This run uses the IHP SG13G2 PDK with a modified .lib file. The gates' delay, capacitance and power values were changed, so the results differ from those of the original IHP SG13G2. The other PDK files (.lef, .gds, wire RC) are unchanged.

`src/rtl/regfile_sb_if.sv`:
```
// -----------------------------------------------------------------------------
// regfile_sb_if
//   Bundle of the decode/issue/writeback signals of the scoreboarded register
//   file.
//   master : decode/issue/writeback side; drives indices, write data, issue.
//   slave  : the register file; returns read data, busy flags, busy_count,
//            err_reissue.
// -----------------------------------------------------------------------------
interface regfile_sb_if #(
  parameter int DATA_WIDTH = 32,
  parameter int ADDR_WIDTH = 5
);
  // Read ports
  logic [ADDR_WIDTH-1:0] ctrl_readRegA;
  logic [ADDR_WIDTH-1:0] ctrl_readRegB;
  logic [DATA_WIDTH-1:0] data_readRegA;
  logic [DATA_WIDTH-1:0] data_readRegB;
  logic                  busy_readRegA;
  logic                  busy_readRegB;
  // Writeback port
  logic                  ctrl_writeEnable;
  logic [ADDR_WIDTH-1:0] ctrl_writeReg;
  logic [DATA_WIDTH-1:0] data_writeReg;
  // Issue port
  logic                  ctrl_issue;
  logic [ADDR_WIDTH-1:0] ctrl_issueReg;
  // Status
  logic [ADDR_WIDTH:0]   busy_count;
  logic                  err_reissue;

  modport master (
    output ctrl_readRegA, ctrl_readRegB,
    output ctrl_writeEnable, ctrl_writeReg, data_writeReg,
    output ctrl_issue, ctrl_issueReg,
    input  data_readRegA, data_readRegB, busy_readRegA, busy_readRegB,
    input  busy_count, err_reissue
  );

  modport slave (
    input  ctrl_readRegA, ctrl_readRegB,
    input  ctrl_writeEnable, ctrl_writeReg, data_writeReg,
    input  ctrl_issue, ctrl_issueReg,
    output data_readRegA, data_readRegB, busy_readRegA, busy_readRegB,
    output busy_count, err_reissue
  );
endinterface

```
`src/rtl/regfile_sb.sv`:
```
// -----------------------------------------------------------------------------
// regfile_sb
//   Two-read / one-write register file with same-cycle write-to-read bypass
//   and a per-register busy scoreboard for pending writebacks.
//   clock        : rising-edge clock for all state.
//   ctrl_reset_n : asynchronous active-low reset; clears data, busy bits,
//                  busy_count and err_reissue.
//   bus (slave)  : read indices/data/busy (combinational), writeback strobe,
//                  issue reservation, registered busy_count and err_reissue.
// -----------------------------------------------------------------------------
module regfile_sb #(
  parameter int DATA_WIDTH = 32,
  parameter int ADDR_WIDTH = 5,
  parameter bit ZERO_REG   = 1'b1
) (
  input  logic          clock,
  input  logic          ctrl_reset_n,
  regfile_sb_if.slave   bus
);

  localparam int DEPTH = 1 << ADDR_WIDTH;

  logic [DATA_WIDTH-1:0] regs_q [DEPTH];
  logic [DATA_WIDTH-1:0] regs_d [DEPTH];
  logic [DEPTH-1:0]      busy_q, busy_d;
  logic [ADDR_WIDTH:0]   busy_count_q, busy_count_d;
  logic                  err_reissue_q, err_reissue_d;

  // Effective strobes: with a hard-wired R0, writes and issues aimed at it
  // vanish entirely.
  logic wr_ok, is_ok;
  assign wr_ok = bus.ctrl_writeEnable &
                 ~(ZERO_REG && (bus.ctrl_writeReg == '0));
  assign is_ok = bus.ctrl_issue &
                 ~(ZERO_REG && (bus.ctrl_issueReg == '0));

  // Next-state computation.
  always_comb begin
    // NOTE: every variable is given a default before any conditional update;
    // otherwise an unassigned path would infer a latch.
    regs_d        = regs_q;
    busy_d        = busy_q;
    err_reissue_d = 1'b0;

    if (wr_ok) begin
      regs_d[bus.ctrl_writeReg] = bus.data_writeReg;
      busy_d[bus.ctrl_writeReg] = 1'b0;
    end
    // Issue is applied after the write so a same-cycle issue/write to one
    // register leaves it busy: the new producer owns it.
    if (is_ok) begin
      busy_d[bus.ctrl_issueReg] = 1'b1;
      err_reissue_d = busy_q[bus.ctrl_issueReg] &
                      ~(wr_ok && (bus.ctrl_writeReg == bus.ctrl_issueReg));
    end
  end

  // Popcount of the post-update busy vector, registered below.
  always_comb begin
    busy_count_d = '0;
    for (int i = 0; i < DEPTH; i++) begin
      busy_count_d = busy_count_d + (ADDR_WIDTH+1)'(busy_d[i]);
    end
  end

  // NOTE: the register array is reset along with the control state because
  // the block must read all-zero while reset is held; this keeps it in flops
  // rather than a RAM macro.
  always_ff @(posedge clock or negedge ctrl_reset_n) begin
    if (!ctrl_reset_n) begin
      for (int i = 0; i < DEPTH; i++) begin
        regs_q[i] <= '0;
      end
      busy_q        <= '0;
      busy_count_q  <= '0;
      err_reissue_q <= 1'b0;
    end else begin
      // NOTE: sequential state uses non-blocking assignments so every flop
      // samples the pre-edge values, independent of statement order.
      regs_q        <= regs_d;
      busy_q        <= busy_d;
      busy_count_q  <= busy_count_d;
      err_reissue_q <= err_reissue_d;
    end
  end

  // Read ports: R0 forced to zero, then bypass from the writeback port, then
  // the stored value. A completing write hides the busy bit in the same cycle
  // so data and busy agree.
  logic hit_a, hit_b, zero_a, zero_b;
  assign hit_a  = bus.ctrl_writeEnable && (bus.ctrl_writeReg == bus.ctrl_readRegA);
  assign hit_b  = bus.ctrl_writeEnable && (bus.ctrl_writeReg == bus.ctrl_readRegB);
  assign zero_a = ZERO_REG && (bus.ctrl_readRegA == '0);
  assign zero_b = ZERO_REG && (bus.ctrl_readRegB == '0);

  always_comb begin
    if (zero_a)     bus.data_readRegA = '0;
    else if (hit_a) bus.data_readRegA = bus.data_writeReg;
    else            bus.data_readRegA = regs_q[bus.ctrl_readRegA];

    if (zero_b)     bus.data_readRegB = '0;
    else if (hit_b) bus.data_readRegB = bus.data_writeReg;
    else            bus.data_readRegB = regs_q[bus.ctrl_readRegB];
  end

  assign bus.busy_readRegA = busy_q[bus.ctrl_readRegA] & ~hit_a;
  assign bus.busy_readRegB = busy_q[bus.ctrl_readRegB] & ~hit_b;
  assign bus.busy_count    = busy_count_q;
  assign bus.err_reissue   = err_reissue_q;

endmodule

```
`src/flat_wrapper.sv`:
```
// flat-port wrapper written by rule: the top's interface ports become plain ports
module regfile_sb_flat 
#(
  parameter int DATA_WIDTH = 32,
  parameter int ADDR_WIDTH = 5,
  parameter bit ZERO_REG   = 1'b1
)
  (clock, ctrl_reset_n, bus_ctrl_readRegA, bus_ctrl_readRegB, bus_ctrl_writeEnable, bus_ctrl_writeReg, bus_data_writeReg, bus_ctrl_issue, bus_ctrl_issueReg, bus_data_readRegA, bus_data_readRegB, bus_busy_readRegA, bus_busy_readRegB, bus_busy_count, bus_err_reissue);
  regfile_sb_if #(.DATA_WIDTH(DATA_WIDTH), .ADDR_WIDTH(ADDR_WIDTH)) bus_i ();
  input  logic clock;
  input  logic ctrl_reset_n;
  input wire logic [$bits(bus_i.ctrl_readRegA)-1:0] bus_ctrl_readRegA;
  input wire logic [$bits(bus_i.ctrl_readRegB)-1:0] bus_ctrl_readRegB;
  input wire logic [$bits(bus_i.ctrl_writeEnable)-1:0] bus_ctrl_writeEnable;
  input wire logic [$bits(bus_i.ctrl_writeReg)-1:0] bus_ctrl_writeReg;
  input wire logic [$bits(bus_i.data_writeReg)-1:0] bus_data_writeReg;
  input wire logic [$bits(bus_i.ctrl_issue)-1:0] bus_ctrl_issue;
  input wire logic [$bits(bus_i.ctrl_issueReg)-1:0] bus_ctrl_issueReg;
  output wire logic [$bits(bus_i.data_readRegA)-1:0] bus_data_readRegA;
  output wire logic [$bits(bus_i.data_readRegB)-1:0] bus_data_readRegB;
  output wire logic [$bits(bus_i.busy_readRegA)-1:0] bus_busy_readRegA;
  output wire logic [$bits(bus_i.busy_readRegB)-1:0] bus_busy_readRegB;
  output wire logic [$bits(bus_i.busy_count)-1:0] bus_busy_count;
  output wire logic [$bits(bus_i.err_reissue)-1:0] bus_err_reissue;
  assign bus_i.ctrl_readRegA = bus_ctrl_readRegA;
  assign bus_i.ctrl_readRegB = bus_ctrl_readRegB;
  assign bus_i.ctrl_writeEnable = bus_ctrl_writeEnable;
  assign bus_i.ctrl_writeReg = bus_ctrl_writeReg;
  assign bus_i.data_writeReg = bus_data_writeReg;
  assign bus_i.ctrl_issue = bus_ctrl_issue;
  assign bus_i.ctrl_issueReg = bus_ctrl_issueReg;
  assign bus_data_readRegA = bus_i.data_readRegA;
  assign bus_data_readRegB = bus_i.data_readRegB;
  assign bus_busy_readRegA = bus_i.busy_readRegA;
  assign bus_busy_readRegB = bus_i.busy_readRegB;
  assign bus_busy_count = bus_i.busy_count;
  assign bus_err_reissue = bus_i.err_reissue;
  regfile_sb #(.DATA_WIDTH(DATA_WIDTH), .ADDR_WIDTH(ADDR_WIDTH), .ZERO_REG(ZERO_REG)) u_core (.clock(clock), .ctrl_reset_n(ctrl_reset_n), .bus(bus_i));
endmodule
```
`config.mk`:
```
export PLATFORM = ihp-sg13g2
export DESIGN_NAME = regfile_sb_flat
export DESIGN_NICKNAME = d
export VERILOG_FILES = /design/src/rtl/regfile_sb_if.sv /design/src/rtl/regfile_sb.sv /design/src/flat_wrapper.sv
export SDC_FILE = /design/constraint.sdc
export NUM_CORES = 2
export LEC_CHECK = 0
export ABC_AREA = 1
export BUFFER_PORTS_ARGS = -buffer_cell sg13g2_buf_2
export CAP_MARGIN = 15
export CORE_MARGIN = 30
export CORE_UTILIZATION = 67
export CTS_CLUSTER_DIAMETER = 60
export DETAILED_ROUTE_END_ITERATION = 12
export LIB_FILES = /design/modified/sg13g2_stdcell_typ_1p20V_25C.lib
export PLACE_DENSITY = 0.87
export RECOVER_POWER = 25
export SLEW_MARGIN = 20
export SYNTH_ARGS = -nofsm -noshare
export SYNTH_HDL_FRONTEND = slang
export SYNTH_SLANG_ARGS = --single-unit
```
`constraint.sdc`:
```
create_clock -name clock -period 5.9 [get_ports clock]
set_input_delay 0.295 -clock clock [delete_from_list [all_inputs] [get_ports clock]]
set_output_delay 0.295 -clock clock [all_outputs]
set_load 0.01 [all_outputs]
```
`ihp-sg13g2_excerpts/config.mk`:
```
# Excerpt of ihp-sg13g2/config.mk
# The design's config.mk overrides what is set with ?=.
export DONT_USE_CELLS += \
sg13g2_lgcp_1 \
sg13g2_sighold \
sg13g2_slgcp_1 \
sg13g2_dfrbp_2
export CORE_MARGIN ?= 17.5
export PLACE_DENSITY ?= 0.65
export MIN_ROUTING_LAYER    ?= Metal2
export MAX_ROUTING_LAYER    ?= Metal5
```
`ihp-sg13g2_excerpts/tech.lef`:
```
# Excerpt of ihp-sg13g2/lef/sg13g2_tech.lef
LAYER Metal2
  TYPE ROUTING ;
  DIRECTION VERTICAL ;
  PITCH 0.48 ;
  WIDTH 0.20 ;
END Metal2
LAYER Metal3
  TYPE ROUTING ;
  DIRECTION HORIZONTAL ;
  PITCH 0.42 ;
  WIDTH 0.20 ;
END Metal3
LAYER Metal4
  TYPE ROUTING ;
  DIRECTION VERTICAL ;
  PITCH 0.48 ;
  WIDTH 0.20 ;
END Metal4
LAYER Metal5
  TYPE ROUTING ;
  DIRECTION HORIZONTAL ;
  PITCH 0.42 ;
  WIDTH 0.20 ;
END Metal5
# Excerpt of ihp-sg13g2/lef/sg13g2_stdcell.lef
SITE CoreSite
  CLASS CORE ;
  SIZE 0.48 BY 3.78 ;
END CoreSite
```
`ihp-sg13g2_excerpts/setRC.tcl`:
```
# Excerpt of ihp-sg13g2/setRC.tcl
# Resistance in kohm and capacitance in pF, per um of wire. Final timing uses extracted values instead.
set_layer_rc -layer Metal2 -resistance 2.53519E-03 -capacitance 1.69121E-04
set_layer_rc -layer Metal3 -resistance 1.54329E-03 -capacitance 1.82832E-04
set_layer_rc -layer Metal4 -resistance 6.31424E-04 -capacitance 1.66454E-04
set_layer_rc -layer Metal5 -resistance 6.84051E-04 -capacitance 8.57431E-05
set_wire_rc -signal -resistance 2.07259E-03 -capacitance 1.73072E-04
set_wire_rc -clock -resistance 2.48603E-03 -capacitance 1.44812E-04
```
`ihp-sg13g2_excerpts/modified/cells.lib`:
```
/* Modified .lib (not the original IHP SG13G2 values) */
/* An excerpt, not the whole library; the values are the modified ones that the flow read. It holds,
   for a selection of cell families, the type with the most instances after synthesis. Some cells of
   the worst setup path after layout are included. Some of that path's arcs have their delay table,
   with only the index points near the path's slews and loads. Where several tables fit an arc's
   edges, the slowest sets its delay; tables that set no delay on this path are left out. The other
   tables are samples, cut to their first index points. Everything else is left out. */
/* /design/modified/sg13g2_stdcell_typ_1p20V_25C.lib (modified) */
library (sg13g2_stdcell_typ_1p20V_25C) {
  delay_model : table_lookup;
  capacitive_load_unit (1,pf);
  leakage_power_unit : "1pW";
  time_unit : "1ns";
  voltage_unit : "1V";
  nom_voltage : 1.2;
  power_lut_template (POWER_7x7ds1) {
    variable_1 : input_transition_time;
    variable_2 : total_output_net_capacitance;
  }
  lu_table_template (TIMING_DELAY_7x7ds1) {
    variable_1 : input_net_transition;
    variable_2 : total_output_net_capacitance;
  }
  power_lut_template (passive_POWER_7x1ds1) {
    variable_1 : input_transition_time;
  }
  cell (sg13g2_a21oi_1) {
    area : 9.072;
    cell_leakage_power : 59.528;
    pin (Y) {
      direction : "output";
      function : "!((A1*A2)+B1)";
      internal_power () {
        related_pin : "B1";
        rise_power (POWER_7x7ds1) {
          index_1 ("0.0186, 0.0966, 0.174");
          index_2 ("0.001, 0.0234, 0.039");
          values ( \
            "0.00123468, 0.00148102, 0.0014583", \
            "0.00120195, 0.00134401, 0.00137045", \
            "0.00128673, 0.00130186, 0.00133462" \
          );
        }
      }
    }
    pin (A1) {
      direction : "input";
      capacitance : 0.00346601;
      rise_capacitance : 0.00343381;
      fall_capacitance : 0.00349821;
    }
    pin (A2) {
      direction : "input";
      capacitance : 0.00350691;
      rise_capacitance : 0.00356019;
      fall_capacitance : 0.00345363;
    }
    pin (B1) {
      direction : "input";
      capacitance : 0.00331003;
      rise_capacitance : 0.00339112;
      fall_capacitance : 0.00322896;
    }
  }
  cell (sg13g2_a21oi_2) {
    area : 14.5152;
    pin (Y) {
      direction : "output";
      function : "!((A1*A2)+B1)";
      timing () {
        related_pin : "A1";
        timing_sense : negative_unate;
        timing_type : combinational;
        cell_rise (TIMING_DELAY_7x7ds1) {
          index_1 ("0.174, 0.3294, 0.6408");
          index_2 ("0.001, 0.0468, 0.078");
          values ( \
            "0.0970899, 0.288005, 0.399429", \
            "0.115179, 0.345702, 0.46464", \
            "0.133583, 0.437685, 0.576096" \
          );
        }
      }
    }
    pin (A1) {
      direction : "input";
      capacitance : 0.006685;
      rise_capacitance : 0.00662183;
      fall_capacitance : 0.00674815;
    }
    pin (A2) {
      direction : "input";
      capacitance : 0.00699232;
      rise_capacitance : 0.00709706;
      fall_capacitance : 0.00688758;
    }
    pin (B1) {
      direction : "input";
      capacitance : 0.00648613;
      rise_capacitance : 0.0066489;
      fall_capacitance : 0.00632334;
    }
  }
  cell (sg13g2_and2_1) {
    area : 9.072;
    cell_leakage_power : 81.1899;
    pin (X) {
      direction : "output";
      function : "(A*B)";
      timing () {
        related_pin : "A";
        timing_sense : positive_unate;
        timing_type : combinational;
        cell_rise (TIMING_DELAY_7x7ds1) {
          index_1 ("0.0186, 0.0966, 0.174");
          index_2 ("0.001, 0.0234");
          values ( \
            "0.0676235, 0.137784", \
            "0.100457, 0.17161", \
            "0.122003, 0.193999" \
          );
        }
      }
    }
    pin (A) {
      direction : "input";
      capacitance : 0.00345788;
      rise_capacitance : 0.00346034;
      fall_capacitance : 0.00345541;
    }
    pin (B) {
      direction : "input";
      capacitance : 0.00344912;
      rise_capacitance : 0.00352172;
      fall_capacitance : 0.00337653;
    }
  }
  cell (sg13g2_buf_1) {
    area : 7.2576;
    cell_leakage_power : 97.079;
    pin (X) {
      direction : "output";
      function : "A";
    }
    pin (A) {
      direction : "input";
      capacitance : 0.0026029;
      rise_capacitance : 0.00263664;
      fall_capacitance : 0.00256916;
    }
  }
  cell (sg13g2_buf_2) {
    area : 9.072;
    pin (X) {
      direction : "output";
      function : "A";
      timing () {
        related_pin : "A";
        timing_sense : positive_unate;
        timing_type : combinational;
        cell_fall (TIMING_DELAY_7x7ds1) {
          index_1 ("0.0186, 0.0966, 0.174, 0.3294");
          index_2 ("0.001, 0.0468, 0.078");
          values ( \
            "0.118433, 0.237782, 0.30595", \
            "0.188818, 0.310689, 0.379022", \
            "0.235093, 0.36066, 0.429289", \
            "0.300378, 0.435175, 0.503692" \
          );
        }
      }
    }
    pin (A) {
      direction : "input";
      capacitance : 0.00301215;
      rise_capacitance : 0.00306245;
      fall_capacitance : 0.00296185;
    }
  }
  cell (sg13g2_dfrbpq_1) {
    area : 48.9888;
    cell_leakage_power : 331.835;
    pin (Q) {
      direction : "output";
      function : "IQ";
      timing () {
        related_pin : "CLK";
        timing_sense : non_unate;
        timing_type : rising_edge;
        cell_rise (TIMING_DELAY_7x7ds1) {
          index_1 ("0.0186, 0.0966");
          index_2 ("0.001, 0.0234, 0.039");
          values ( \
            "0.268857, 0.381076, 0.45558", \
            "0.333479, 0.446687, 0.52139" \
          );
        }
      }
    }
    pin (CLK) {
      direction : "input";
      capacitance : 0.00321283;
      rise_capacitance : 0.00344445;
      fall_capacitance : 0.00294261;
      internal_power () {
        rise_power (passive_POWER_7x1ds1) {
          index_1 ("0.0186, 0.0966, 0.174");
          values ( \
            "0.00640714, 0.00618309, 0.0061984" \
          );
        }
      }
    }
    pin (D) {
      direction : "input";
      capacitance : 0.00164676;
      rise_capacitance : 0.00163505;
      fall_capacitance : 0.00165848;
    }
    pin (RESET_B) {
      direction : "input";
      capacitance : 0.00590053;
      rise_capacitance : 0.00591204;
      fall_capacitance : 0.00589092;
    }
    ff (IQ,IQN) {
      clear : "RESET_B'";
      clocked_on : "CLK";
      next_state : "D";
    }
  }
  cell (sg13g2_inv_1) {
    area : 5.4432;
    cell_leakage_power : 61.1131;
    pin (Y) {
      direction : "output";
      function : "!(A)";
      timing () {
        related_pin : "A";
        timing_sense : negative_unate;
        timing_type : combinational;
        cell_rise (TIMING_DELAY_7x7ds1) {
          index_1 ("0.0186, 0.0966");
          index_2 ("0.001, 0.0234");
          values ( \
            "0.0359882, 0.14857", \
            "0.0697084, 0.222913" \
          );
        }
      }
    }
    pin (A) {
      direction : "input";
      capacitance : 0.00341227;
      rise_capacitance : 0.00347385;
      fall_capacitance : 0.00335069;
    }
  }
  cell (sg13g2_mux2_1) {
    area : 18.144;
    cell_leakage_power : 189.681;
    pin (X) {
      direction : "output";
      function : "(!S*A0)+(S*A1)";
      timing () {
        related_pin : "A0";
        timing_sense : positive_unate;
        timing_type : combinational;
        cell_rise (TIMING_DELAY_7x7ds1) {
          index_1 ("0.0186, 0.0966");
          index_2 ("0.001, 0.0234, 0.039");
          values ( \
            "0.12131, 0.229746, 0.297905", \
            "0.17584, 0.284787, 0.353095" \
          );
        }
      }
    }
    pin (A0) {
      direction : "input";
      capacitance : 0.0025303;
      rise_capacitance : 0.00256894;
      fall_capacitance : 0.00249165;
    }
    pin (A1) {
      direction : "input";
      capacitance : 0.002625;
      rise_capacitance : 0.00266348;
      fall_capacitance : 0.00258651;
    }
    pin (S) {
      direction : "input";
      capacitance : 0.00459578;
      rise_capacitance : 0.0046379;
      fall_capacitance : 0.00455367;
    }
  }
  cell (sg13g2_nand2_1) {
    area : 7.2576;
    cell_leakage_power : 68.2463;
    pin (Y) {
      direction : "output";
      function : "!(A*B)";
    }
    pin (A) {
      direction : "input";
      capacitance : 0.0034054;
      rise_capacitance : 0.00345462;
      fall_capacitance : 0.00335618;
    }
    pin (B) {
      direction : "input";
      capacitance : 0.00351418;
      rise_capacitance : 0.00365332;
      fall_capacitance : 0.00337504;
    }
  }
  cell (sg13g2_nand3_1) {
    area : 9.072;
    pin (Y) {
      direction : "output";
      function : "!(A*B*C)";
      timing () {
        related_pin : "B";
        timing_sense : negative_unate;
        timing_type : combinational;
        cell_rise (TIMING_DELAY_7x7ds1) {
          index_1 ("0.174, 0.3294");
          index_2 ("0.001, 0.0234");
          values ( \
            "0.0966546, 0.229683", \
            "0.123151, 0.303277" \
          );
        }
      }
    }
    pin (A) {
      direction : "input";
      capacitance : 0.00339813;
      rise_capacitance : 0.00344057;
      fall_capacitance : 0.00335568;
    }
    pin (B) {
      direction : "input";
      capacitance : 0.0035512;
      rise_capacitance : 0.00367559;
      fall_capacitance : 0.0034268;
    }
    pin (C) {
      direction : "input";
      capacitance : 0.00351542;
      rise_capacitance : 0.00365829;
      fall_capacitance : 0.00337255;
    }
  }
  cell (sg13g2_nor2_1) {
    area : 7.2576;
    cell_leakage_power : 52.2418;
    pin (Y) {
      direction : "output";
      function : "!(A+B)";
    }
    pin (A) {
      direction : "input";
      capacitance : 0.00276702;
      rise_capacitance : 0.00274108;
      fall_capacitance : 0.00279295;
    }
    pin (B) {
      direction : "input";
      capacitance : 0.00265634;
      rise_capacitance : 0.00272342;
      fall_capacitance : 0.00258926;
    }
  }
  cell (sg13g2_nor2b_2) {
    area : 12.7008;
    pin (Y) {
      direction : "output";
      function : "!(A+!B_N)";
      timing () {
        related_pin : "A";
        timing_sense : negative_unate;
        timing_type : combinational;
        cell_fall (TIMING_DELAY_7x7ds1) {
          index_1 ("0.0186, 0.0966, 0.174, 0.3294");
          index_2 ("0.001, 0.0468, 0.078");
          values ( \
            "0.0264689, 0.1006, 0.148224", \
            "0.0518701, 0.161584, 0.213082", \
            "0.0652361, 0.207445, 0.267627", \
            "0.0816684, 0.276209, 0.352993" \
          );
        }
      }
    }
    pin (A) {
      direction : "input";
      capacitance : 0.0051612;
      rise_capacitance : 0.00530346;
      fall_capacitance : 0.00501895;
    }
    pin (B_N) {
      direction : "input";
      capacitance : 0.00243923;
      rise_capacitance : 0.00247977;
      fall_capacitance : 0.00239869;
    }
  }
  cell (sg13g2_o21ai_1) {
    area : 9.072;
    cell_leakage_power : 77.2504;
    pin (Y) {
      direction : "output";
      function : "!((A1+A2)*B1)";
      timing () {
        related_pin : "B1";
        timing_sense : negative_unate;
        timing_type : combinational;
        when : "(!A1 * A2)";
        cell_rise (TIMING_DELAY_7x7ds1) {
          index_1 ("0.0186, 0.0966, 0.174");
          index_2 ("0.001, 0.0234");
          values ( \
            "0.0311914, 0.123597", \
            "0.0594905, 0.175235", \
            "0.0743896, 0.218305" \
          );
        }
      }
      internal_power () {
        related_pin : "B1";
        rise_power (POWER_7x7ds1) {
          index_1 ("0.0186, 0.0966, 0.174");
          index_2 ("0.001, 0.0234, 0.039");
          values ( \
            "0.00105295, 0.00137225, 0.00136751", \
            "0.00095759, 0.0012255, 0.00124973", \
            "0.00104978, 0.00113556, 0.00122034" \
          );
        }
      }
    }
    pin (A1) {
      direction : "input";
      capacitance : 0.00428187;
      rise_capacitance : 0.00439951;
      fall_capacitance : 0.00416423;
    }
    pin (A2) {
      direction : "input";
      capacitance : 0.00424256;
      rise_capacitance : 0.00447998;
      fall_capacitance : 0.00400515;
    }
    pin (B1) {
      direction : "input";
      capacitance : 0.00407623;
      rise_capacitance : 0.00419052;
      fall_capacitance : 0.00396194;
    }
  }
  cell (sg13g2_or2_1) {
    area : 9.072;
    cell_leakage_power : 116.044;
    pin (X) {
      direction : "output";
      function : "(A+B)";
      timing () {
        related_pin : "A";
        timing_sense : positive_unate;
        timing_type : combinational;
        cell_rise (TIMING_DELAY_7x7ds1) {
          index_1 ("0.0186, 0.0966");
          index_2 ("0.001, 0.0234, 0.039");
          values ( \
            "0.0856774, 0.185958, 0.251976", \
            "0.142166, 0.243243, 0.309341" \
          );
        }
      }
    }
    pin (A) {
      direction : "input";
      capacitance : 0.002765;
      rise_capacitance : 0.00275442;
      fall_capacitance : 0.00277557;
    }
    pin (B) {
      direction : "input";
      capacitance : 0.00257277;
      rise_capacitance : 0.00263084;
      fall_capacitance : 0.0025147;
    }
  }
  cell (sg13g2_tielo) {
    area : 7.2576;
    cell_leakage_power : 52.6417;
    pin (L_LO) {
      direction : "output";
      function : "0";
    }
  }
  cell (sg13g2_xnor2_1) {
    area : 14.5152;
    cell_leakage_power : 151.918;
    pin (Y) {
      direction : "output";
      function : "!(A^B)";
      timing () {
        related_pin : "A";
        timing_sense : non_unate;
        timing_type : combinational;
        cell_rise (TIMING_DELAY_7x7ds1) {
          index_1 ("0.0186, 0.0966, 0.174");
          index_2 ("0.001, 0.0234, 0.039");
          values ( \
            "0.103897, 0.356053, 0.527823", \
            "0.156501, 0.417494, 0.589959", \
            "0.18918, 0.470561, 0.644516" \
          );
        }
      }
    }
    pin (A) {
      direction : "input";
      capacitance : 0.00635262;
      rise_capacitance : 0.00639013;
      fall_capacitance : 0.00631512;
    }
    pin (B) {
      direction : "input";
      capacitance : 0.00574979;
      rise_capacitance : 0.00577386;
      fall_capacitance : 0.00572572;
    }
  }
}
```
(results with the modified .lib)
[The excerpt's cells in the synthesized netlist]
Cells by type
  o21ai_1: count 1388, total area 12591.9 sq um
  a21oi_1: count 1238, total area 11231.1 sq um
  dfrbpq_1: count 1030, total area 50458.5 sq um
  nand2_1: count 839, total area 6089.1 sq um
  buf_1: count 747, total area 5421.4 sq um
  nor2_1: count 730, total area 5298.0 sq um
  inv_1: count 601, total area 3271.4 sq um
  nand3_1: count 147, total area 1333.6 sq um
  mux2_1: count 29, total area 526.2 sq um
  xnor2_1: count 12, total area 174.2 sq um
  and2_1: count 11, total area 99.8 sq um
  or2_1: count 8, total area 72.6 sq um
  nor2b_2: count 7, total area 88.9 sq um
  a21oi_2: count 4, total area 58.1 sq um
  buf_2: count 3, total area 27.2 sq um
  tielo: count 1, total area 7.3 sq um
  types not in the excerpt (22): count 891, total area 10124.7 sq um
  all cells: count 7686, total area 106874.0 sq um

[Worst setup path after layout, arc by arc]
With extracted wires. A load is pins plus wire; the timer also models wire resistance, so a delay can differ from the table's value at that load.
Start of the path
  kind: input-to-reg
  input arrival: 0.2950 ns
Arcs
  dlygate4sd3_1: timing arc A to X, transitions fall to fall, wire delay to the input 0.0001 ns, input slew 0.0002 ns, fanout 1, load 0.0072 pF, cell delay 0.7184 ns, arrival at the output 1.0135 ns
  buf_2: timing arc A to X, transitions fall to fall, wire delay to the input 0.0001 ns, input slew 0.0941 ns, fanout 4, load 0.0365 pF, cell delay 0.2801 ns, arrival at the output 1.2937 ns
  buf_2: timing arc A to X, transitions fall to fall, wire delay to the input 0.0009 ns, input slew 0.1337 ns, fanout 6, load 0.0491 pF, cell delay 0.3394 ns, arrival at the output 1.6341 ns
  nor4_2: timing arc A to Y, transitions fall to rise, wire delay to the input 0.0007 ns, input slew 0.1654 ns, fanout 4, load 0.0221 pF, cell delay 0.3689 ns, arrival at the output 2.0037 ns
  nand2_1: timing arc A to Y, transitions rise to fall, wire delay to the input 0.0005 ns, input slew 0.3231 ns, fanout 1, load 0.0058 pF, cell delay 0.1600 ns, arrival at the output 2.1642 ns
  dlygate4sd3_1: timing arc A to X, transitions fall to fall, wire delay to the input 0.0000 ns, input slew 0.1211 ns, fanout 1, load 0.0072 pF, cell delay 0.8438 ns, arrival at the output 3.0081 ns
  o21ai_1: timing arc B1 to Y, transitions fall to rise, wire delay to the input 0.0001 ns, input slew 0.0939 ns, fanout 3, load 0.0117 pF, cell delay 0.1132 ns, arrival at the output 3.1213 ns
  nor2_1: timing arc A to Y, transitions rise to fall, wire delay to the input 0.0000 ns, input slew 0.2080 ns, fanout 1, load 0.0087 pF, cell delay 0.1389 ns, arrival at the output 3.2603 ns
  nor2_1: timing arc A to Y, transitions fall to rise, wire delay to the input 0.0002 ns, input slew 0.0928 ns, fanout 2, load 0.0129 pF, cell delay 0.1817 ns, arrival at the output 3.4421 ns
  nand2_2: timing arc A to Y, transitions rise to fall, wire delay to the input 0.0001 ns, input slew 0.1644 ns, fanout 2, load 0.0096 pF, cell delay 0.1146 ns, arrival at the output 3.5569 ns
  inv_1: timing arc A to Y, transitions fall to rise, wire delay to the input 0.0001 ns, input slew 0.0878 ns, fanout 2, load 0.0106 pF, cell delay 0.1298 ns, arrival at the output 3.6868 ns
  nor2_1: timing arc B to Y, transitions rise to fall, wire delay to the input 0.0001 ns, input slew 0.1076 ns, fanout 2, load 0.0107 pF, cell delay 0.1047 ns, arrival at the output 3.7915 ns
  [6 not listed]
  nand3_1: timing arc B to Y, transitions fall to rise, wire delay to the input 0.0002 ns, input slew 0.2577 ns, fanout 3, load 0.0135 pF, cell delay 0.1991 ns, arrival at the output 5.1372 ns
  nand3_1: timing arc A to Y, transitions rise to fall, wire delay to the input 0.0001 ns, input slew 0.1512 ns, fanout 2, load 0.0121 pF, cell delay 0.2151 ns, arrival at the output 5.3523 ns
  nand3_1: timing arc B to Y, transitions fall to rise, wire delay to the input 0.0002 ns, input slew 0.1836 ns, fanout 2, load 0.0116 pF, cell delay 0.1626 ns, arrival at the output 5.5151 ns
  nand3_1: timing arc B to Y, transitions rise to fall, wire delay to the input 0.0002 ns, input slew 0.1212 ns, fanout 2, load 0.0124 pF, cell delay 0.2148 ns, arrival at the output 5.7301 ns
  a21oi_2: timing arc A1 to Y, transitions fall to rise, wire delay to the input 0.0000 ns, input slew 0.1966 ns, fanout 2, load 0.0106 pF, cell delay 0.1408 ns, arrival at the output 5.8709 ns
  nor2b_1: timing arc A to Y, transitions rise to fall, wire delay to the input 0.0001 ns, input slew 0.1254 ns, fanout 1, load 0.0063 pF, cell delay 0.0890 ns, arrival at the output 5.9600 ns
  nor2b_2: timing arc A to Y, transitions fall to rise, wire delay to the input 0.0000 ns, input slew 0.0592 ns, fanout 2, load 0.0147 pF, cell delay 0.1114 ns, arrival at the output 6.0714 ns
  nor2b_2: timing arc A to Y, transitions rise to fall, wire delay to the input 0.0002 ns, input slew 0.1068 ns, fanout 2, load 0.0110 pF, cell delay 0.0785 ns, arrival at the output 6.1501 ns
  nor2b_2: timing arc A to Y, transitions fall to rise, wire delay to the input 0.0002 ns, input slew 0.0519 ns, fanout 1, load 0.0071 pF, cell delay 0.0774 ns, arrival at the output 6.2276 ns
  nor2b_2: timing arc A to Y, transitions rise to fall, wire delay to the input 0.0001 ns, input slew 0.0682 ns, fanout 2, load 0.0107 pF, cell delay 0.0630 ns, arrival at the output 6.2908 ns
  nor2b_2: timing arc A to Y, transitions fall to rise, wire delay to the input 0.0001 ns, input slew 0.0475 ns, fanout 1, load 0.0042 pF, cell delay 0.0636 ns, arrival at the output 6.3545 ns
  nand2_1: timing arc A to Y, transitions rise to fall, wire delay to the input 0.0000 ns, input slew 0.0530 ns, fanout 1, load 0.0022 pF, cell delay 0.0614 ns, arrival at the output 6.4159 ns
At the end point
  arrival: 6.4159 ns
  required time: 6.6522 ns
  path slack: 0.2362 ns

(results with the modified .lib)
==> results.ini <==
[place]
placed_cell_area_mm2 = 0.111
globalplace.congestion = 0.602
buffer_ports.inserted = 128
dp_cells = 8279
dpl.hpwl_mm = 250

[hold_path]
type_of_the_worst_min_delay_path = primary input to register

[clock_tree]
clk_pin_slew_ps = 50
htree_num_levels = 5
cts_tree = built
cts_root_buf = buf_16
number_of_cts_inserted_buffers = 186
clk_latency_ps = 970
clkSinkCount = 1030
clock_tree.buffer_depth = 4

[drt]
drt_iter0_markers = 8115
wl_mm = 337
ant_nets = 0
drt_pass1_iterations = 5
avgViaCountPerCell = 7.88
wl_per_cell_um = 39.4
drt_drc_violations_left = 0
vias = 67400

[sta]
worst_pin_slew_ps = 1230
report.final.hold_viol_count = 0
finalCritPeriodShare = 0.960
post_route_skew_ps = 25.8
timing.final.crit_period_ps = 5660
slew_violations = 0
relSlewSlack = 0.510
timing.final.setup_violations = 0
fmax_ghz = 0.177
max_fanout_violation_count = 1

[synthesis]
yosys.area_share.xor_xnor = 0.00244
postSynth.topFlopCell = dfrbpq_1
netlist_area_before_placement_mm2 = 0.107
largest_family_of_logic_cells_by_synthesized_area = compound AO/OA/AOI/OAI gates
ys_seq_elements = 1030
synthSimpleGateAreaFrac = 0.156
sequential_area_share_after_synthesis = 0.472
number_of_warnings_reported_in_the_yosys_synthesis_log = 1
synth_compound_gate_area_share = 0.276
synth_fp_nets = 7742
yosys.cell_types.count = 38
yosys-mux-area-fraction = 0.00492
synth_cells = 7686
syn_avg_cell_area_um2 = 13.9

[floorplanning]
ioPinCount = 129
tapCellCount = 0
core_region_area_mm2 = 0.158
row_count = 105
initial_utilization = 0.675
floorplan.die_area_mm2 = 0.211
die_h_um = 459
fp.dieW_um = 459

[global_routing]
grt_antenna_before_repair = 0
first_pass_grt_wire_length_mm = 484
first_global_vias = 60600
grt_util_all_layers = 0.199
overflow = 0
grt_start_max_net_pins = 17

[setup_path]
critPathKind = primary input to register
cpPeakStageDelay_ps = 840
timing.critical_path.slowest_stage_cell = dlygate4sd3_1
worstPathMaxFanout = 6
timing.critical_path.to_type = register
critical_path_required_ps = 6650
critPathMostFrequentCell = nand3_1
cp_data_arrival_time_ps = 6420
critPathLaunchType = primary input

[job]
maxCapViolCount = 0

[power]
static-leakage-power_nw = 2630
vdd_ir_drop_max_mv = 4.46
power-per-cell-area_mw_per_mm2 = 139

[finish]
syn2layout_area_growth_pct = 13.4
final_layout_size_suffix_gt1_frac = 0.0585
most_used_cells_in_the_layout_excluding_fill_and_tap_cells = o21ai_1, a21oi_1, buf_1, dfrbpq_1, nand2_1
non_filler_instance_count_after_layout = 8552
mostFrequentLayoutCell = o21ai_1
antenna_cells = 0
final_nets = 8567
design_area_mm2 = 0.121

[run_status]
violated_checks = max-fanout violations
outcome = finished, violations left

## report_power, final
part	internal [W]	switching, W
Clock	0.00335	0.00263
Combinational	0.000894	0.00262
Sequential	0.00658	0.000790
Total	0.0108	0.00603
## routing by layer
layer   track usage  routed length, um
Metal2        0.433             125000
Metal3        0.315             145000
Metal4       0.0521              57900
Metal5       0.0100               8840
## state kept, by name, indices dropped and copies added, names as in the netlist
signal,count
u_core.bus.busy_count,6
u_core.bus.err_reissue,1
u_core.busy_q,31
u_core.regs_q,992
## Yosys cell counts, types with 8 or more instances
cell type  instances  area share
a22oi_1          326       0.033
nand3_1          147       0.012
inv_2             16      0.0011
dfrbpq_1        1030        0.47
nand2_2           10      0.0010
xnor2_1           12      0.0016
nand4_1           27      0.0028
inv_1            601       0.031
nor3_2            21      0.0032
buf_1            747       0.051
a21o_1            32      0.0038
nor2_1           730       0.050
nand2b_1          44      0.0037
and2_1            11     0.00093
mux2_1            29      0.0049
a221oi_1         116       0.016
nand2_1          839       0.057
nor3_1           166       0.014
nor2b_1           21      0.0018
o21ai_1         1388        0.12
buf_8             14      0.0031
a21oi_1         1238        0.11
nor4_1            17      0.0017
nor2_2            48      0.0049
or2_1              8     0.00068
## kinds of logic (layout without fill, tap and decap cells)
logic type / after synthesis / after routing
buffers and inverters: 1395 / 2261
other: 1 / 1
XOR/XNOR: 18 / 18
flip-flops: 1030 / 1030
multiplexers: 29 / 29
AND/OR/NAND/NOR: 2109 / 2109
AO/OA/AOI/OAI: 3104 / 3104
## critical path, delay by kind of cell
kind / cells / cell delay, ps
and+or+nand+nor: 23 / 3530
buffers and inverters: 5 / 2310
AOI/OAI and AO/OA: 2 / 250
## per-stage QoR
| step | setup TNS [ps] | hold slack [ps] | worst slack [ps] | utilization | power, W |
|---|---|---|---|---|---|
| 2_1_floorplan | 0 | 462 | 1840 | - | 0.00938 |
| 3_3_place_gp | 0 | 482 | 848 | 0.703 | 0.0105 |
| 3_5_place_dp | 0 | 492 | 460 | 0.703 | 0.0107 |
| 4_1_cts | 0 | 3.95 | 266 | 0.766 | 0.0166 |
| 5_1_grt | -12.8 | 37.7 | -12.8 | 0.765 | 0.0174 |
| 6_report | 0 | 158 | 236 | 0.765 | 0.0169 |
## cell type report
cell class,count,area (um2)
Clock buffer,204,9080
Clock inverter,25,158
Fill cell,6390,37100
Inverter,624,3480
Multi-Input combinational cell,5260,47000
Sequential cell,1030,50500
Tie cell,1,7.26
Timing Repair Buffer,1408,11000
## path summary, 6_finish.rpt
path / from / endpoint / slack [ps] / cells past startpoint
max in group asynchronous: ctrl_reset_n / u_core.regs_q[150] / 2030 / 6
max reg2reg: u_core.busy_q[6] / u_core.bus.busy_count[4] / 1370 / 26
min: bus_ctrl_issueReg[4] / u_core.busy_q[1] / 160 / 4
max: bus_ctrl_issueReg[2] / u_core.bus.busy_count[4] / 240 / 30
min reg2reg: u_core.regs_q[676] / u_core.regs_q[676] / 510 / 2
min in group asynchronous: ctrl_reset_n / u_core.regs_q[603] / 640 / 2
## what timing repair did
| action | in CTS | in global routing |
|---|---|---|
| gates resized for setup | 0 | 5 |
| setup buffers | 0 | 2 |
| setup endpoints to repair | 0 | 3 |
| hold buffers | 43 | 0 |
| endpoints found under the hold margin | 169 | 0 |
Note: power is estimated with default switching activity, not from simulation.
